===== src/rtl/tdc_pkg.sv =====
// Shared definitions for the TDC measurement sequencer.
// Holds the sequencer state encoding, the default geometry of the delay line
// and coarse counter, and the fill bit used to build the timeout record.
package tdc_pkg;

  localparam int DEF_NUM_TAPS       = 195;
  localparam int DEF_COARSE_WIDTH   = 16;
  localparam int DEF_TIMEOUT_CYCLES = 1000;

  // A timeout record is the full out_time word filled with this bit.
  localparam logic TIMEOUT_FILL_BIT = 1'b1;

  typedef enum logic [1:0] {
    ST_IDLE   = 2'd0,
    ST_ARMED  = 2'd1,
    ST_OUTPUT = 2'd2
  } state_e;

endpackage


===== src/rtl/tdc_coarse_counter.sv =====
// Coarse cycle counter for the TDC sequencer.
// Ports:
//   clk, rst_n : clock, asynchronous active-low reset
//   clr_i      : synchronous clear to zero (has priority over en_i)
//   en_i       : count up by one
//   count_o    : current coarse count
//   tc_o       : terminal count, high while count_o == TIMEOUT_CYCLES-1
module tdc_coarse_counter
  import tdc_pkg::*;
#(
  parameter int COARSE_WIDTH   = DEF_COARSE_WIDTH,
  parameter int TIMEOUT_CYCLES = DEF_TIMEOUT_CYCLES
) (
  input  logic                    clk,
  input  logic                    rst_n,
  input  logic                    clr_i,
  input  logic                    en_i,
  output logic [COARSE_WIDTH-1:0] count_o,
  output logic                    tc_o
);

  localparam logic [COARSE_WIDTH-1:0] TC_VALUE = COARSE_WIDTH'(TIMEOUT_CYCLES - 1);

  logic [COARSE_WIDTH-1:0] count_q;

  // Counter register: clear wins over enable.
  always_ff @(posedge clk or negedge rst_n) begin
    if (!rst_n) begin
      count_q <= {COARSE_WIDTH{1'b0}};
    end else if (clr_i) begin
      count_q <= {COARSE_WIDTH{1'b0}};
    end else if (en_i) begin
      count_q <= count_q + {{(COARSE_WIDTH-1){1'b0}}, 1'b1};
    end else begin
      count_q <= count_q;
    end
  end

  assign count_o = count_q;
  assign tc_o    = (count_q == TC_VALUE);

endmodule


===== src/rtl/tdc_meas_ctrl.sv =====
// Measurement sequencer for the tapped-delay-line TDC.
// Arms the delay line on start, runs the coarse counter while armed, and
// captures {coarse, fine} on the stop hit (or a timeout record) for a
// valid/ready output. All outputs are registered.
// Ports:
//   clk, rst_n        : clock, asynchronous active-low reset
//   start             : arm request, honoured only in IDLE
//   hit_valid         : one-cycle stop-hit pulse
//   fine_index        : fine tap index qualified by hit_valid
//   dl_enable         : delay-line sampling enable (ARMED only)
//   busy              : high outside IDLE
//   out_valid         : record available
//   out_ready         : downstream accept
//   out_time          : {coarse, fine} or all ones on timeout
//   out_timeout       : record is a timeout
//   drop_count        : saturating count of hits seen outside ARMED
module tdc_meas_ctrl
  import tdc_pkg::*;
#(
  parameter int NUM_TAPS       = DEF_NUM_TAPS,
  parameter int FINE_WIDTH     = $clog2(NUM_TAPS),
  parameter int COARSE_WIDTH   = DEF_COARSE_WIDTH,
  parameter int TIMEOUT_CYCLES = DEF_TIMEOUT_CYCLES
) (
  input  logic                               clk,
  input  logic                               rst_n,
  input  logic                               start,
  input  logic                               hit_valid,
  input  logic [FINE_WIDTH-1:0]              fine_index,
  output logic                               dl_enable,
  output logic                               busy,
  output logic                               out_valid,
  input  logic                               out_ready,
  output logic [COARSE_WIDTH+FINE_WIDTH-1:0] out_time,
  output logic                               out_timeout,
  output logic [7:0]                         drop_count
);

  localparam int TW = COARSE_WIDTH + FINE_WIDTH;
  localparam logic [FINE_WIDTH-1:0] FINE_MAX = FINE_WIDTH'(NUM_TAPS - 1);

  state_e state_q, state_d;

  logic [COARSE_WIDTH-1:0] coarse_s;
  logic                    tc_s;
  logic                    cnt_clr_s;
  logic                    cnt_en_s;
  logic [FINE_WIDTH-1:0]   fine_clamp_s;

  logic          dl_enable_q, dl_enable_d;
  logic          busy_q, busy_d;
  logic          out_valid_q, out_valid_d;
  logic [TW-1:0] out_time_q, out_time_d;
  logic          out_timeout_q, out_timeout_d;
  logic [7:0]    drop_count_q, drop_count_d;

  // Coarse runs from zero at arm time and only advances on hit-free ARMED cycles.
  assign cnt_clr_s = (state_q == ST_IDLE);
  assign cnt_en_s  = (state_q == ST_ARMED) && !hit_valid;

  tdc_coarse_counter #(
    .COARSE_WIDTH   (COARSE_WIDTH),
    .TIMEOUT_CYCLES (TIMEOUT_CYCLES)
  ) u_coarse (
    .clk     (clk),
    .rst_n   (rst_n),
    .clr_i   (cnt_clr_s),
    .en_i    (cnt_en_s),
    .count_o (coarse_s),
    .tc_o    (tc_s)
  );

  // Encoder codes beyond the last tap are pinned to the last tap.
  assign fine_clamp_s = (fine_index > FINE_MAX) ? FINE_MAX : fine_index;

  // State register.
  always_ff @(posedge clk or negedge rst_n) begin
    if (!rst_n) begin
      state_q <= ST_IDLE;
    end else begin
      state_q <= state_d;
    end
  end

  // Next-state logic; a hit on the terminal-count cycle still leaves as a hit.
  always_comb begin
    state_d = state_q;
    case (state_q)
      ST_IDLE: begin
        if (start) state_d = ST_ARMED;
        else       state_d = ST_IDLE;
      end
      ST_ARMED: begin
        if (hit_valid || tc_s) state_d = ST_OUTPUT;
        else                   state_d = ST_ARMED;
      end
      ST_OUTPUT: begin
        if (out_valid_q && out_ready) state_d = ST_IDLE;
        else                          state_d = ST_OUTPUT;
      end
      default: state_d = ST_IDLE;
    endcase
  end

  // Output next values: flags follow the next state so they are registered
  // yet aligned with it; the record is captured only on leaving ARMED.
  always_comb begin
    dl_enable_d   = (state_d == ST_ARMED);
    busy_d        = (state_d != ST_IDLE);
    out_valid_d   = (state_d == ST_OUTPUT);
    out_time_d    = out_time_q;
    out_timeout_d = out_timeout_q;
    drop_count_d  = drop_count_q;
    if (state_q == ST_ARMED && hit_valid) begin
      out_time_d    = {coarse_s, fine_clamp_s};
      out_timeout_d = 1'b0;
    end else if (state_q == ST_ARMED && tc_s) begin
      out_time_d    = {TW{TIMEOUT_FILL_BIT}};
      out_timeout_d = 1'b1;
    end else begin
      out_time_d    = out_time_q;
      out_timeout_d = out_timeout_q;
    end
    if (hit_valid && (state_q != ST_ARMED) && (drop_count_q != 8'hFF)) begin
      drop_count_d = drop_count_q + 8'd1;
    end else begin
      drop_count_d = drop_count_q;
    end
  end

  // Output registers.
  always_ff @(posedge clk or negedge rst_n) begin
    if (!rst_n) begin
      dl_enable_q   <= 1'b0;
      busy_q        <= 1'b0;
      out_valid_q   <= 1'b0;
      out_time_q    <= {TW{1'b0}};
      out_timeout_q <= 1'b0;
      drop_count_q  <= 8'd0;
    end else begin
      dl_enable_q   <= dl_enable_d;
      busy_q        <= busy_d;
      out_valid_q   <= out_valid_d;
      out_time_q    <= out_time_d;
      out_timeout_q <= out_timeout_d;
      drop_count_q  <= drop_count_d;
    end
  end

  assign dl_enable   = dl_enable_q;
  assign busy        = busy_q;
  assign out_valid   = out_valid_q;
  assign out_time    = out_time_q;
  assign out_timeout = out_timeout_q;
  assign drop_count  = drop_count_q;

endmodule


===== config.mk =====
export PLATFORM = ihp-sg13g2
export DESIGN_NAME = tdc_meas_ctrl
export DESIGN_NICKNAME = d
export VERILOG_FILES = /design/src/rtl/tdc_pkg.sv /design/src/rtl/tdc_coarse_counter.sv /design/src/rtl/tdc_meas_ctrl.sv
export SDC_FILE = /design/constraint.sdc
export NUM_CORES = 1
export LEC_CHECK = 0
export ABC_AREA = 1
export BUFFER_PORTS_ARGS = -buffer_cell sg13g2_buf_2
export CAP_MARGIN = 15
export CORE_MARGIN = 18
export CORE_UTILIZATION = 45
export DETAILED_ROUTE_END_ITERATION = 7
export GPL_TIMING_DRIVEN = 0
export PLACE_DENSITY = 0.77
export SETUP_SLACK_MARGIN = 0.4
export SKIP_LAST_GASP = 1
export SLEW_MARGIN = 20
export SYNTH_ARGS = -nofsm -noshare
export SYNTH_HDL_FRONTEND = slang
export SYNTH_HIERARCHICAL = 1
export SYNTH_SLANG_ARGS = --single-unit

===== constraint.sdc =====
create_clock -name clk -period 1.3 [get_ports clk]
set_clock_uncertainty 0.15 [all_clocks]
set_input_delay 0.325 -clock clk [delete_from_list [all_inputs] [get_ports clk]]
set_output_delay 0.325 -clock clk [all_outputs]
set_load 0.02 [all_outputs]

==> key figures, run 1 <==
Critical path
  – CP arrival: 1.60 ns
  – CP Capture Type: flip-flop
  – WS Path Type: reg2reg
  – WP data required: 1.27 ns
  – CP max FO: 3
  – R2R Setup Slk: -0.33 ns
  – CP Launch Type: flip-flop

Routing
  – Drt total wl: between 10000 and 15000 µm
  – # DRC: 0
  – First drt pass iteration count: 4
  – Initial drt markers: 198
  – Detailed-route wire length per cell: around 25 µm
  – Total number of vias: 2404
  – Antenna viol nets, final: 0
  – Vias per Instance: 5.62

Power
  – Static leakage: 228 nW
  – Clock power share: under 10%
  – Net Switching: 1.88 mW
  – Internal power: 5.02 mW
  – Comb power frac: between 40% and 50%
  – Sequential power share: 47.3%
  – Sw Ratio: 27.3%
  – Pwr Density: a little over 1000 nW/µm²
  – Maximum VDD drop: 11.1 mV

Die
  – Die height: 135 µm
  – Core area: 9300 µm²
  – Die Width: 135 µm
  – Ports: 49
  – Row count: 25
  – Die ar.: 18200 µm²
  – Initial Util: between 40% and 50%
  – Well tap count: 0

Timing
  – Worst-margin pin slew: 0.237 ns
  – Unrepaired setup endpoints after global routing: yes
  – Minimum clock period: 1.63 ns
  – Final Cycle Share: 125%
  – Final Max Slew Viols: 0
  – Max-slew headroom: 90.6%
  – Setup TNS: -6.01 ns
  – # setup viols final: 31
  – Final Hold Fails: 0
  – Max-fanout violation count: 0
  – Maximum clock rate: slightly above 600 MHz
  – Final worst-path setup slack: -0.326 ns

Status
  – Failing checks: setup timing
  – Outcome: complete, but fails checks

Logic synthesis
  – Mapped Cells: around 270
  – Mapped Area: 4410 µm²
  – Cell with the most instances after synthesis: inv_1
  – Yosys warning total: 4
  – Top post-synthesis cells by area: dfrbpq_1 (58%), inv_1 (7.3%), a22oi_1 (5.9%)
  – Sequential cell area fraction in the yosys report: 57.7%
  – Synth area leader: dfrbpq_1
  – Synth top area share: 57.7%
  – Synth unique cells: 27
  – Seq cells post-synth: 52
  – Post-synth top cells: inv_1 (59), dfrbpq_1 (52), nand2_1 (31)
  – Primary FF master, synth: dfrbpq_1
  – Average cell area after synthesis: roughly 16 µm²
  – Synth Net Count: 282

CTS
  – Clock Tree Root: buf_4
  – Post-CTS Hold Fix Bufs: 0
  – CTS tree: done
  – Number of buffers created by CTS: 9
  – Clock Tree Buf Depth: 2
  – Htree depth: 3
  – Reg clk slew, reported paths: roughly 0.06 ns
  – Clock Latency Late Sink: between 0.2 and 0.25 ns
  – Clk sinks: 52

Global routing
  – Initial antenna violation count: 0
  – Number of global-route vias before repair: 2266
  – Grt ovf: 0
  – Pin count of the biggest net entering global routing: 9
  – GRT Overall Usage: roughly 7.7%
  – First-pass GRT wire length: ~15000 µm

Job
  – Max_cap viols: 0

Cells and area
  – Area growth, synth to finish: 53.6%
  – Antenna Cells: 0
  – FF+latch area: 2620 µm²
  – Fillers: between 300 and 400
  – Layout Utilization: 72.9%
  – Multi-input gate area: 1580 µm²
  – Final Net Count: 436
  – Finished Layout Cells: 428
  – Share of layout cells above drive strength 1: between 40 and 50%

Placement
  – I/O Buffers: 48
  – HPWL after DPL: 5910 µm
  – RD Place Congestion: 0.469
  – Dpl cells: 331

Hold path
  – HP Class: in2reg
layout by cell type, fill, tap and decap left out, drive strengths merged:
| cell type | count |
|---|---|
| nand3 | 10 |
| and2 | 1 |
| xnor2 | 5 |
| nand2b | 7 |
| inv | 64 |
| nand3b | 1 |
| a21o | 1 |
| o21ai | 8 |
| nor2 | 30 |
| nor2b | 7 |
| nor4 | 1 |
| nand2 | 36 |
| buf | 161 |
| nor3 | 11 |
| a22oi | 24 |
| dfrbpq | 52 |
| a21oi | 6 |
| nand4 | 2 |
| a221oi | 1 |
through the flow:
step           setup slack [ns]  hold slack (ns)  power (mW)  cell area (µm²)
4_1_cts                  -0.236           0.0982        6.55             6380
3_5_place_dp             -0.511            0.129        4.77             5060
5_1_grt                  -0.445           0.0778        7.22             6780
6_report                 -0.326            0.113        6.91             6780
2_1_floorplan            0.0687            0.139        4.12             4520
3_3_place_gp            -0.0651            0.129        4.69             4960
kinds of logic after synthesis:
kind of cell	after synthesis	synth area share [%]
compound gates	40	9.52
xor+xnor	5	1.64
buf+inv	66	10.0
flops	52	57.7
simple gates	106	21.1
routing by layer:
metal	wire, µm	track usage, %
Metal4	580	0.311
Metal5	66	0
Metal3	3830	10.3
Metal2	6280	21.5
worst paths after layout:
check / start / end / cells past startpoint
hold reg to reg: out_time[17] / out_time[17] / 2
min in group asynchronous: rst_n / u_coarse/count_o[7] / 2
setup / recovery: u_coarse/count_o[6] / busy / 14
hold / removal: out_ready / out_valid / 2
setup reg to reg: u_coarse/count_o[6] / busy / 14
max in group asynchronous: rst_n / drop_count[0] / 3
registers in the layout, indices dropped and copies added (netlist names):
name              flops
busy                  1
drop_count            8
out_time             24
out_timeout           1
out_valid             1
state_q               1
u_coarse/count_o     16
power by group through the flow:
stage               Clock [mW]  Combinational (mW)  Sequential [mW]
floorplan                    0               0.712             3.40
global placement             0                1.55             3.13
detailed placement           0                1.62             3.15
CTS                      0.658                2.67             3.23
global route             0.736                3.18             3.30
finish                   0.663                2.98             3.26
final cells by class:
type | count | share of cell area [%]
clock inverter | 4 | 0.321
clock buffer | 12 | 2.25
inverter | 60 | 4.95
timing repair buffer | 143 | 28.0
multi-input combinational | 151 | 23.3
buffer | 6 | 2.60
sequential | 52 | 38.7
worst max-delay path: stages (launching register included):
cell and delay [ns]:
dfrbpq_2 0.21, nand2_2 0.05, nor2_2 0.09, nand3_1 0.11, nor4_2 0.14, nor2_2 0.06, buf_1 0.07, buf_1 0.07
buf_1 0.07, buf_1 0.07, buf_2 0.08, buf_1 0.07, buf_1 0.07, a22oi_1 0.11, nand2b_1 0.09
timing repair:
action	in CTS	in global routing
pin swaps	21	35
gates resized for setup	97	38
setup endpoints to repair	103	96
setup buffers	52	29
Power figures use the tool's default switching activity.
==> run 2: changes to the inputs <==
Settings changed: PLACE_DENSITY 0.77 to 0.74.
Clock period 1.3 ns to 1.69 ns, I/O delays scaled along.
==> run 2 against run 1 <==
  * The run now ends clean
  * Critical path type unchanged
  * Power shrank 39%
  * Clock power shrank 29%
  * Critical path depth shrank 3
  * Register-to-register slack gained 0.61 ns
  * Maximum frequency grew 15%
  * First-iteration DRC count shrank 45%
  * Die area is the same
  * Cell count shrank 11%
==> key figures, run 2 (synthesis results as in run 1) <==
CTS
  – Clk sinks: 52
  – Clock Tree Buf Depth: 2
  – Clock Latency Late Sink: about 0.23 ns
  – Number of buffers created by CTS: 9
  – Clock Tree Root: buf_4
  – Htree depth: 3
  – Reg clk slew, reported paths: 0.05 ns
  – CTS tree: done
  – Post-CTS Hold Fix Bufs: 0

Cells and area
  – Most common cell after layout, fill and taps aside: inv_1
  – Antenna Cells: 0
  – Share of layout cells above drive strength 1: 29.8%
  – Multi-input gate area: 1470 µm²
  – Most frequent cells in the layout: inv_1 (61), buf_2 (52), dfrbpq_1 (42)
  – Area growth, synth to finish: 26.1%
  – Final Net Count: a little under 400
  – Finished Layout Cells: roughly 380
  – Layout Utilization: 59.8%
  – FF+latch area: 2570 µm²
  – Largest register FFs: 24
  – Fillers: 500

Global routing
  – Initial antenna violation count: 0
  – Number of global-route vias before repair: 2092
  – First-pass GRT wire length: 12700 µm
  – GRT Overall Usage: 6.22%
  – Grt ovf: 0
  – Pin count of the biggest net entering global routing: 9

Hold path
  – HP Class: reg2reg
  – Launch point of the worst hold path: out_time[21]

Die
  – Die ar.: 18200 µm²
  – Ports: 49
  – Core area: 9300 µm²
  – Well tap count: 0
  – Initial Util: 47.5%
  – Row count: 25
  – Die Width: 135 µm
  – Die height: 135 µm

Timing
  – Worst-margin pin slew: 0.233 ns
  – Max-fanout violation count: 0
  – Final Max Slew Viols: 0
  – Final worst-path setup slack: 0.281 ns
  – Max-slew headroom: 90.7%
  – Maximum clock rate: 710 MHz
  – # setup viols final: 0
  – Minimum clock period: 1.41 ns
  – Final Cycle Share: 83.4%
  – WHS: 0.139 ns
  – Final Hold Fails: 0
  – Unrepaired setup endpoints after global routing: yes
  – Setup TNS: 0 ns

Routing
  – Initial drt markers: between 100 and 150
  – Drt total wl: 7960 µm
  – Wire length on Metal2: 4460 µm
  – Metal3 routed WL: 3360 µm
  – Total number of vias: 2090
  – WL Metal4: 141 µm
  – Detailed-route wire length per cell: 21.0 µm
  – Antenna viol nets, final: 0
  – Vias per Instance: 5.51
  – # DRC: 0
  – First drt pass iteration count: 4

Placement
  – RD Place Congestion: 0.466
  – I/O Buffers: 48
  – Pre-CTS setup slack: -0.0590 ns
  – HPWL after DPL: 5750 µm
  – Dpl cells: 331

Critical path
  – Top cell by count, worst path: buf_16
  – Crit-path cells: nand2_2 > nor2_2 > nand3_1 > nor4_2 > nor2_1 > nand2b_2 > buf_8 > buf_16 > buf_16 > buf_16 > a22oi_1
  – CP max FO: 8
  – Launch point of the worst path: u_coarse/count_o[7]
  – WP data required: around 1.6 ns
  – Slowest CP cell: dfrbpq_2
  – R2R Setup Slk: 0.28 ns
  – CP Capture Type: flip-flop
  – Worst path max stage delay: 0.20 ns
  – CP Launch Type: flip-flop
  – CP arrival: around 1.4 ns
  – WS Path Type: reg2reg
  – Worst r2r src: u_coarse/count_o[7]

Power
  – Pwr Density: 753 nW/µm²
  – Static leakage: 264 nW
  – Maximum VDD drop: around 6.3 mV

Job
  – Max_cap viols: 0

Status
  – Outcome: finished clean
==> run 2: changes by cell type in the layout (fill, tap and decap cells not counted), sizes merged <==
cell  delta
buf     -49
==> run 2: area by class of cell <==
class	count	area share, %
Buffer	6	2.61
Clock buffer	9	2.35
Clock inverter	4	0.391
Inverter	60	5.97
Multi-Input combinational cell	151	26.4
Sequential cell	52	46.1
Timing Repair Buffer	97	16.1
==> run 2: per-layer routing <==
metal | share of wire (%) | vias to the layer above | GRT usage, %
Metal3 | 42 | 37 | 9.57
Metal2 | 56 | 942 | 16.0
Metal5 | 0 | - | 0
Metal4 | 1.8 | 0 | 0.0519
Metal1 | - | 1111 | -
==> run 2: final timing paths <==
check | cells past startpoint | end
hold / removal | 2 | out_time[21]
setup / recovery | 11 | out_time[5]
max in group asynchronous | 4 | drop_count[0]
min in group asynchronous | 2 | out_valid
setup reg to reg | 11 | out_time[5]
hold reg to reg | 2 | out_time[21]
==> run 2: critical path: cells and delay by family (launching register included) <==
family                 cells  cell delay, ns
flip-flops                 1            0.20
buffers and inverters      4            0.30
AO/OA/AOI/OAI              1            0.08
AND/OR/NAND/NOR            6            0.56
==> run 2: timing repair <==
| action | 4_1_cts | 5_1_grt |
|---|---|---|
| endpoints found under the hold margin | 0 | 0 |
| pin swaps | 16 | 13 |
| endpoints found under the setup margin | 32 | 47 |
| gates resized for setup | 22 | 13 |
| setup buffers | 21 | 14 |
==> run 2: power breakdown <==
group / total [mW] / internal, mW / switching (mW)
Clock: 0.469 / 0.204 / 0.265
Sequential: 2.38 / 2.22 / 0.160
Combinational: 1.34 / 0.610 / 0.731
Total: 4.19 / 3.03 / 1.16
==> run 2: through the flow <==
stage	power [mW]	cell area, µm²
4_1_cts	4.19	5430
5_1_grt	4.43	5560
6_report	4.19	5560
3_5_place_dp	3.60	4960
3_3_place_gp	3.54	4860
2_1_floorplan	3.11	4420
==> run 3: changes to the inputs <==
Settings changed: PLACE_DENSITY 0.74 to 0.77.
Clock period 1.69 ns to 1.2 ns, I/O delays scaled along.
==> run 3 against run 2 <==
  * The flow now finishes with violations (setup timing)
  * Flip-flop and latch count stayed put
  * Critical path depth grew 2
  * Combinational power grew to 2.5 times the previous value
  * Maximum frequency is 15% lower
  * Final area up 24%
  * Non-clock buffer count grew 51
  * Critical endpoint is now busy
  * Largest cell class unchanged
==> key figures, run 3 (synthesis results as in run 1) <==
Status
  – Outcome: complete, but fails checks
  – Failing checks: setup timing

Critical path
  – Top cell by count, worst path: buf_1
  – CP arrival: 1.62 ns
  – Worst path max stage delay: 0.23 ns
  – CP Launch Type: flip-flop
  – WS Path Type: reg2reg
  – WP data required: 1.17 ns
  – CP Capture Type: flip-flop
  – Slowest CP cell: dfrbpq_2
  – CP max FO: 5
  – Crit-path cells: nor3_2 > nand3_1 > nor4_2 > nor2_2 > buf_1 > buf_1 > buf_1 > buf_1 > buf_1 > buf_2 > buf_2 > a22oi_1 > nand2b_1

Routing
  – Wire length on Metal2: 6730 µm
  – First drt pass iteration count: 4
  – WL Metal4: a little under 600 µm
  – Initial drt markers: 181
  – Vias per Instance: 5.76
  – Antenna viol nets, final: 0
  – Detailed-route wire length per cell: 26.1 µm
  – Drt total wl: 11300 µm
  – Metal3 routed WL: 3960 µm
  – # DRC: 0
  – Total number of vias: 2492

CTS
  – Reg clk slew, reported paths: 0.06 ns
  – Clk sinks: 52
  – Number of buffers created by CTS: 9
  – Htree depth: 3
  – CTS tree: done
  – Clock Latency Late Sink: between 0.2 and 0.25 ns
  – Post-CTS Hold Fix Bufs: 0
  – Clock Tree Root: buf_4
  – Clock Tree Buf Depth: 2

Cells and area
  – Final Cell Area: 6920 µm²
  – Finished Layout Cells: 433
  – Share of layout cells above drive strength 1: 44.6%
  – Final Net Count: about 440
  – Most frequent cells in the layout: buf_1 (72), inv_1 (60), buf_8 (48)
  – Largest register FFs: 24
  – Layout Utilization: 74.4%
  – Antenna Cells: 0
  – Most common cell after layout, fill and taps aside: buf_1
  – Area growth, synth to finish: 56.7%

Power
  – Static leakage: 227 nW
  – Maximum VDD drop: 10.9 mV
  – Comb power frac: 44.0%
  – Pwr Density: 1110 nW/µm²
  – Sw Ratio: 27.5%
  – Net Switching: 2.10 mW
  – Tot Pwr: 7.65 mW
  – Internal power: 5.55 mW
  – Sequential power share: between 40% and 50%
  – Clock power share: a little under a tenth

Die
  – Row count: 25
  – Initial Util: about 47%
  – Die Width: 135 µm
  – Die ar.: 18200 µm²
  – Core area: 9300 µm²
  – Well tap count: 0
  – Ports: 49
  – Die height: about 140 µm

Global routing
  – First-pass GRT wire length: approximately 16000 µm
  – Number of global-route vias before repair: 2336
  – Grt ovf: 0
  – GRT Overall Usage: 8.03%
  – Initial antenna violation count: 0
  – Pin count of the biggest net entering global routing: 9

Timing
  – Final Cycle Share: 137%
  – Unrepaired setup endpoints after global routing: yes
  – # setup viols final: 46
  – Final Max Slew Viols: 0
  – Max-fanout violation count: 0
  – Max-slew headroom: 92.5%
  – Final worst-path setup slack: -0.449 ns
  – Final Hold Fails: 0
  – Minimum clock period: 1.65 ns
  – Worst-margin pin slew: 0.187 ns
  – Maximum clock rate: 606 MHz

Placement
  – Placed instance area: approximately 5100 µm²
  – RD Place Congestion: 0.457
  – HPWL after DPL: 6030 µm
  – Dpl cells: 331
  – I/O Buffers: 48

Job
  – Max_cap viols: 0

Hold path
  – HP Class: in2reg
## run 3: changes by cell type in the layout (fill, tap and decap cells not counted), sizes merged
cell  before  now
buf      112  166
## run 3: power by group through the flow
stage | Sequential [mW] | Clock [mW] | Combinational, mW
6_report | 3.56 | 0.724 | 3.37
3_5_place_dp | 3.41 | 0 | 1.77
5_1_grt | 3.59 | 0.809 | 3.59
3_3_place_gp | 3.40 | 0 | 1.69
2_1_floorplan | 3.69 | 0 | 0.779
4_1_cts | 3.51 | 0.720 | 2.94
## run 3: critical path, delay by kind of cell, from the launching register on
kind                   cells  cell delay [ns]
AOI/OAI and AO/OA          1             0.12
DFF                        1             0.23
buffers and inverters      7             0.50
and+or+nand+nor            5             0.55
## run 3: worst paths after layout
kind,start,endpoint,slack (ns),cells past startpoint
worst max-delay path,u_coarse/count_o[13],busy,-0.45,13
worst min-delay path,out_ready,out_valid,0.07,2
worst max register to register,u_coarse/count_o[13],busy,-0.45,13
worst min register to register,out_time[16],out_time[16],0.16,2
max in group asynchronous,rst_n,out_time[12],0.41,3
min in group asynchronous,rst_n,u_coarse/count_o[15],0.10,1
## run 3: area by class of cell
cell class / instances / area, µm²
repair buffers: 148 / 2030
plain buffers: 6 / 176
inverters: 60 / 348
clock inverters: 4 / 21.8
clock buffers: 12 / 152
flip-flops and latches: 52 / 2630
fillers: 350 / 2380
multi-input cells: 151 / 1560
## run 3: repair_timing
action                     4_1_cts  5_1_grt
resized for setup               99       43
setup buffers                   57       29
pin swaps                       25       30
setup endpoints to repair      127       94
## run 3: per-stage QoR
| stage | hold slack [ns] | TNS (ns) | setup WS (ns) |
|---|---|---|---|
| finish | 0.0690 | -9.55 | -0.449 |
| global route | 0.0476 | -12.95 | -0.526 |
| CTS | 0.0599 | -7.89 | -0.342 |
| detailed placement | 0.131 | -14.73 | -0.652 |
| floorplan | 0.139 | -0.0464 | -0.0313 |
| global placement | 0.129 | -10.73 | -0.162 |
## run 3: layer usage
metal	track usage (%)	share of wire [%]
Metal4	0.363	5.3
Metal3	10.4	35
Metal5	0	0
Metal2	23.0	60
